`src/rtl/isq_pkg.sv`:
```
// Issue-queue shared definitions: default sizes and the line field layout.
// A line is {val, wat, inst}; wait bit sits at INST_WIDTH, valid at INST_WIDTH+1.
package isq_pkg;

  localparam int ISQ_INST_WIDTH = 56;
  localparam int ISQ_DEPTH      = 16;
  localparam int ISQ_LINE_W     = ISQ_INST_WIDTH + 2;
  localparam int ISQ_WAT_POS    = ISQ_INST_WIDTH;
  localparam int ISQ_VAL_POS    = ISQ_INST_WIDTH + 1;

  typedef struct packed {
    logic                      val;
    logic                      wat;
    logic [ISQ_INST_WIDTH-1:0] inst;
  } isq_line_t;

endpackage

```
`src/rtl/isq_ent.sv`:
```
// Single issue-queue line register, async active-high reset.
// Ports: clr/shf/ld/wake controls (that priority), up_q/up_wake neighbour, ld_d insert data, q line.
import isq_pkg::*;

module isq_ent #(
  parameter int W = ISQ_LINE_W
) (
  input  logic         clk,
  input  logic         rst,
  input  logic         clr,
  input  logic         shf,
  input  logic         ld,
  input  logic         wake,
  input  logic [W-1:0] up_q,
  input  logic         up_wake,
  input  logic [W-1:0] ld_d,
  output logic [W-1:0] q
);

  localparam int VAL = W - 1;
  localparam int WAT = W - 2;

  always_ff @(posedge clk or posedge rst) begin
    if (rst) begin
      q <= '0;
    end else if (clr) begin
      q <= '0;
    end else if (shf) begin
      // a wakeup aimed at the neighbour travels down with it
      q <= {up_q[VAL], up_q[WAT] & ~up_wake, up_q[W-3:0]};
    end else if (ld) begin
      q <= ld_d;
    end else if (wake) begin
      q[WAT] <= 1'b0;
    end
  end

endmodule

```
`src/rtl/isq_bank.sv`:
```
// Collapsing issue-queue bank: tail insert, oldest-ready issue, wakeup, flushes.
// Ports: ins_* insert, iss_* issue, wake_vec, fls_* flush, count/empty status.
import isq_pkg::*;

module isq_bank #(
  parameter int INST_WIDTH = ISQ_INST_WIDTH,
  parameter int DEPTH      = ISQ_DEPTH,
  parameter int IDX_WIDTH  = $clog2(DEPTH),
  parameter int CNT_WIDTH  = IDX_WIDTH + 1
) (
  input  logic                  clk,
  input  logic                  rst,
  input  logic                  ins_vld,
  input  logic                  ins_wat,
  input  logic [INST_WIDTH-1:0] ins_inst,
  output logic                  ins_rdy,
  input  logic                  iss_rdy,
  output logic                  iss_vld,
  output logic [INST_WIDTH-1:0] iss_inst,
  output logic [IDX_WIDTH-1:0]  iss_idx,
  input  logic [DEPTH-1:0]      wake_vec,
  input  logic                  fls_all,
  input  logic                  fls_yng,
  input  logic [CNT_WIDTH-1:0]  fls_keep,
  output logic [CNT_WIDTH-1:0]  count,
  output logic                  empty
);

  localparam int LW = INST_WIDTH + 2;
  localparam logic [CNT_WIDTH-1:0] ONE  = CNT_WIDTH'(1);
  localparam logic [CNT_WIDTH-1:0] FULL = CNT_WIDTH'(DEPTH);

  logic [LW-1:0]        q [DEPTH];
  logic [CNT_WIDTH-1:0] cnt;
  logic [CNT_WIDTH-1:0] ins_pos;
  logic [IDX_WIDTH-1:0] sel;
  logic                 found;
  logic                 iss_fire;
  logic                 ins_fire;
  logic                 fls_any;

  always_comb begin
    found = 1'b0;
    sel   = '0;
    for (int i = DEPTH - 1; i >= 0; i--) begin
      if (q[i][LW-1] & ~q[i][LW-2]) begin
        found = 1'b1;
        sel   = IDX_WIDTH'(i);
      end
    end
  end

  assign fls_any  = fls_all | fls_yng;
  assign iss_vld  = found & ~fls_any;
  assign iss_idx  = sel;
  assign iss_inst = found ? q[sel][INST_WIDTH-1:0] : '0;
  assign iss_fire = iss_vld & iss_rdy;
  assign ins_rdy  = (cnt != FULL);
  assign ins_fire = ins_vld & ins_rdy & ~fls_any;
  // with a same-cycle issue the tail has already slid down one slot
  assign ins_pos  = iss_fire ? cnt - ONE : cnt;
  assign count    = cnt;
  assign empty    = (cnt == '0);

  for (genvar g = 0; g < DEPTH; g++) begin : g_ent
    localparam logic [CNT_WIDTH-1:0] GI = CNT_WIDTH'(g);
    logic [LW-1:0] up;
    logic          up_w;
    logic          clr;
    logic          shf;
    logic          ld;

    if (g == DEPTH - 1) begin : g_top
      assign up   = '0;
      assign up_w = 1'b0;
    end else begin : g_mid
      assign up   = q[g+1];
      assign up_w = wake_vec[g+1];
    end

    // vacated tail is cleared only if no insert refills it
    assign clr = fls_all
               | (fls_yng & (GI >= fls_keep))
               | (iss_fire & ~ins_fire & (GI == cnt - ONE));
    assign shf = iss_fire & (GI >= {1'b0, sel}) & (GI + ONE < cnt);
    assign ld  = ins_fire & (GI == ins_pos);

    isq_ent #(.W(LW)) u_ent (
      .clk     (clk),
      .rst     (rst),
      .clr     (clr),
      .shf     (shf),
      .ld      (ld),
      .wake    (wake_vec[g]),
      .up_q    (up),
      .up_wake (up_w),
      .ld_d    ({1'b1, ins_wat, ins_inst}),
      .q       (q[g])
    );
  end

  always_ff @(posedge clk or posedge rst) begin
    if (rst) begin
      cnt <= '0;
    end else if (fls_all) begin
      cnt <= '0;
    end else if (fls_yng) begin
      cnt <= (fls_keep < cnt) ? fls_keep : cnt;
    end else if (ins_fire & ~iss_fire) begin
      cnt <= cnt + ONE;
    end else if (iss_fire & ~ins_fire) begin
      cnt <= cnt - ONE;
    end
  end

endmodule
```
`config.mk`:
```
export PLATFORM = ihp-sg13g2
export DESIGN_NAME = isq_bank
export DESIGN_NICKNAME = d
export VERILOG_FILES = /design/src/rtl/isq_pkg.sv /design/src/rtl/isq_ent.sv /design/src/rtl/isq_bank.sv
export SDC_FILE = /design/constraint.sdc
export NUM_CORES = 2
export LEC_CHECK = 0
export BUFFER_PORTS_ARGS = -buffer_cell sg13g2_buf_2
export CORE_MARGIN = 20
export CORE_UTILIZATION = 49
export DETAILED_ROUTE_END_ITERATION = 16
export PLACE_DENSITY = 0.67
export SETUP_SLACK_MARGIN = 0.02
export SYNTH_ARGS = -nofsm -noshare
export SYNTH_HDL_FRONTEND = slang
export SYNTH_SLANG_ARGS = --single-unit
```
`constraint.sdc`:
```
create_clock -name clk -period 19.7 [get_ports clk]
set_input_delay 0.985 -clock clk [delete_from_list [all_inputs] [get_ports clk]]
set_output_delay 0.985 -clock clk [all_outputs]
set_load 0.05 [all_outputs]
```
==> flow_metrics.env <==
export IMPL_portBuffers=151
export IMPL_first_pass_iters=5
export IMPL_fin_worst_skew_ns=0.0179
export IMPL_path_class="reg -> out"
export IMPL_dieHeight_um=497
export IMPL_leakagePower_nw=6690
export IMPL_hold_viol_final=0
export IMPL_h_tree_depth=5
export IMPL_syn_area_um2=103000
export IMPL_reg2reg_slack_ns=15.45
export IMPL_fin_setup_tns_ns=0
export IMPL_synth_top_area_share_pct=44.6
export IMPL_synth_cells=6508
export IMPL_well_tap_count=0
export IMPL_cp_start_kind="flip-flop"
export IMPL_avgViaCountPerCell=7.64
export IMPL_relSlewSlack_pct=51.5
export IMPL_grt_overflow=0
export IMPL_reg2reg_from="g_ent[0].u_ent.q[56]"
export IMPL_path_buf_inv=8
export IMPL_critPathSlowestCell="a21oi_1"
export IMPL_cap_violations=0
export IMPL_io_pins=152
export IMPL_critPathMaxStageDelay_ns=0.43
export IMPL_syn_to_final_growth_pct=7.19
export IMPL_die_area_um2=247000
export IMPL_worst_path_max_fanout=8
export IMPL_cts_sinks=933
export IMPL_clkTransAtPathRegs_ns=0.03
export IMPL_min_from="g_ent[0].u_ent.q[51]"
export IMPL_ys_seq_elements=933
export IMPL_fmax_ghz=0.195
export IMPL_grt_usage_pct=15.6
export IMPL_setup_viol=0
export IMPL_die_x_um=497
export IMPL_crit_chain="nor2b_1 > nor4_2 > nand3_1 > a21oi_1 > buf_1 > buf_1 > buf_1 > buf_1 > buf_1 > buf_1 > buf_1 > a221oi_1 > a21o_1 > a22oi_1 > a21o_1 > buf_2"
export IMPL_core_area_um2=207000
export IMPL_clockRootBuffer="buf_16"
export IMPL_first_global_vias=52900
export IMPL_ys_flop_type="dfrbpq_1"
export IMPL_post_route_period_util_pct=26.1
export IMPL_nets=7169
export IMPL_ff2ff_path_depth=12
export IMPL_r2r_end="g_ent[8].u_ent.q[36]"
export IMPL_multi_input_area_um2=46000
export IMPL_cts_buffer_depth=4
export IMPL_drive_above_1_share_pct=6.43
export IMPL_ys_types=38
export IMPL_tightest_slew_ns=1.22
export IMPL_tritoncts="built"
export IMPL_drv_fanout=2
export IMPL_syn_avg_cell_area_um2=15.8
export IMPL_dr_wl_metal4_mm=25.0
export IMPL_detail_route_antenna_nets=0
export IMPL_placed_area_um2=102000
export IMPL_rows=120
export IMPL_start_util_pct=49.5
export IMPL_place_gp_congestion=0.589
export IMPL_insertion_delay_ns=0.42
export IMPL_cp_data_required_time_ns=18.72
export IMPL_syn_nets=6592
export IMPL_cts_hold_buffers=0
export IMPL_min_path_type="reg -> reg"
export IMPL_numCtsBuffers=166
export IMPL_p_per_area_nw_per_um2=51.1
export IMPL_seq_area_um2=45700
export IMPL_drt_iter0_markers=4647
export IMPL_wl_metal2_mm=128
export IMPL_cts_resized_gates=0
export IMPL_num_vias=54200
export IMPL_endpoint_kind="output pin"
export IMPL_violations="fanout limit"
export IMPL_wl_per_cell_um=43.4
export IMPL_wl_mm=308
export IMPL_hpwl_mm=241
export IMPL_whs_endpoint="g_ent[0].u_ent.q[51]"
export IMPL_antenna_found_initial=7
export IMPL_synth_top_area_cell="dfrbpq_1"
export IMPL_outcome="finished, violations left"
export IMPL_rsz0062_at_grt="false"
export IMPL_grt_max_degree=17
export IMPL_top_layer_used="Metal5"
export IMPL_critPathTopFamily="buffers and inverters"
export IMPL_drc=0
export IMPL_cp_startpoint="g_ent[7].u_ent.q[57]"
export IMPL_critPathArrivalTime_ns=4.15
export IMPL_stdcell_area_um2=110000
export IMPL_ir_drop_mv=2.03
export IMPL_cts_setup_buffers=0
export IMPL_ys_seq_area_share_pct=44.6
export IMPL_crit_path_frequent_cell="buf_1"
export IMPL_synth_area_top_cells="dfrbpq_1, nand2_1, mux2_1, a221oi_1, a21oi_1"
export IMPL_ys_warn_count=1
export IMPL_min_path_cells=2
export IMPL_slew_viol_final=0
export IMPL_wl_metal3_mm=153
export IMPL_grt_pass1_wl_mm=445
export IMPL_fin_crit_ns=5.14
export IMPL_fill_cells=11500
## through the flow
step                cells  worst slack (ns)  total power [W]  hold WS (ns)  util (%)
floorplan            6508              2.88          0.00347         0.267         -
global placement     6917             15.33          0.00363         0.280      49.1
detailed placement   6917             15.23          0.00364         0.281      49.1
CTS                  7095             14.68          0.00557         0.289      53.0
global route         7098             14.41          0.00573         0.303      53.0
finish               7098             14.56          0.00562         0.290      53.0
## power breakdown
| group | total, W | switching (W) | internal (W) |
|---|---|---|---|
| combinational | 0.000918 | 0.000669 | 0.000249 |
| clock | 0.00197 | 0.000651 | 0.00131 |
| sequential | 0.00274 | 0.0000518 | 0.00268 |
## kinds of logic (layout without fill, tap and decap cells)
| group | Yosys count | count (layout) | share of synthesized area (%) |
|---|---|---|---|
| flip-flops | 933 | 933 | 44.6 |
| XOR/XNOR | 1 | 1 | 0.0142 |
| AND/OR/NAND/NOR | 2557 | 2557 | 20.6 |
| AO/OA/AOI/OAI | 1663 | 1663 | 17.9 |
| multiplexers | 359 | 359 | 6.35 |
| buffers and inverters | 995 | 1582 | 10.5 |
| other | 0 | 3 | 0 |
## tightest hold or removal path, cell delays in order, from the launching register on
cell	delay (ns)
dfrbpq_1	0.17
nand3_1	0.04
o21ai_1	0.04
## registers in the layout (all words and copies together), names as in the netlist
register / count
g_ent.u_ent.q: 928
count: 5
## cells in the final DEF, fill, tap and decap left out, drive strengths merged
cell type | netlist | routed
and4 | 3 | 3
a21o | 93 | 93
and2 | 141 | 141
a22oi | 260 | 260
or3 | 7 | 7
nand3 | 487 | 487
inv | 194 | 194
dfrbpq | 933 | 933
nor2 | 501 | 501
o21ai | 354 | 354
a21oi | 557 | 557
nand4 | 44 | 44
or2 | 7 | 7
nand2 | 994 | 994
xnor2 | 1 | 1
a221oi | 399 | 399
nor2b | 106 | 106
and3 | 4 | 4
mux2 | 359 | 359
or4 | 4 | 4
buf | 801 | 1388
antennanp | 0 | 3
nand3b | 15 | 15
nor3 | 201 | 201
nand2b | 33 | 33
nor4 | 10 | 10
## area by class of cell
| cell class | instances | share of cell area, % |
|---|---|---|
| multi-input cells | 4580 | 41.9 |
| flip-flops and latches | 933 | 41.6 |
| repair buffers | 1210 | 8.24 |
| clock buffers | 178 | 7.32 |
| inverters | 194 | 0.972 |
| diodes | 3 | 0.0149 |
## worst max-delay path by stage
stage,end,slack [ns],cells past startpoint
after CTS,iss_inst[46],14.68,16
after global routing,iss_inst[46],14.41,16
final,iss_inst[46],14.56,16
after floorplan,count[0],2.88,1
after global placement,g_ent[8].u_ent.q[38],15.33,13
after detailed placement,iss_inst[46],15.23,16
## Yosys cell counts, drive strengths merged, types with 194 or more instances
cell	count
a21oi	557
a221oi	399
a22oi	260
buf	801
dfrbpq	933
inv	194
mux2	359
nand2	994
nand3	487
nor2	501
nor3	201
o21ai	354
## metal layers
metal	vias up	global-route usage, %
Metal5	-	0.125
Metal1	24800	-
Metal4	169	1.19
Metal2	26100	33.6
Metal3	3167	28.0
(Power assumes the default switching activity.)
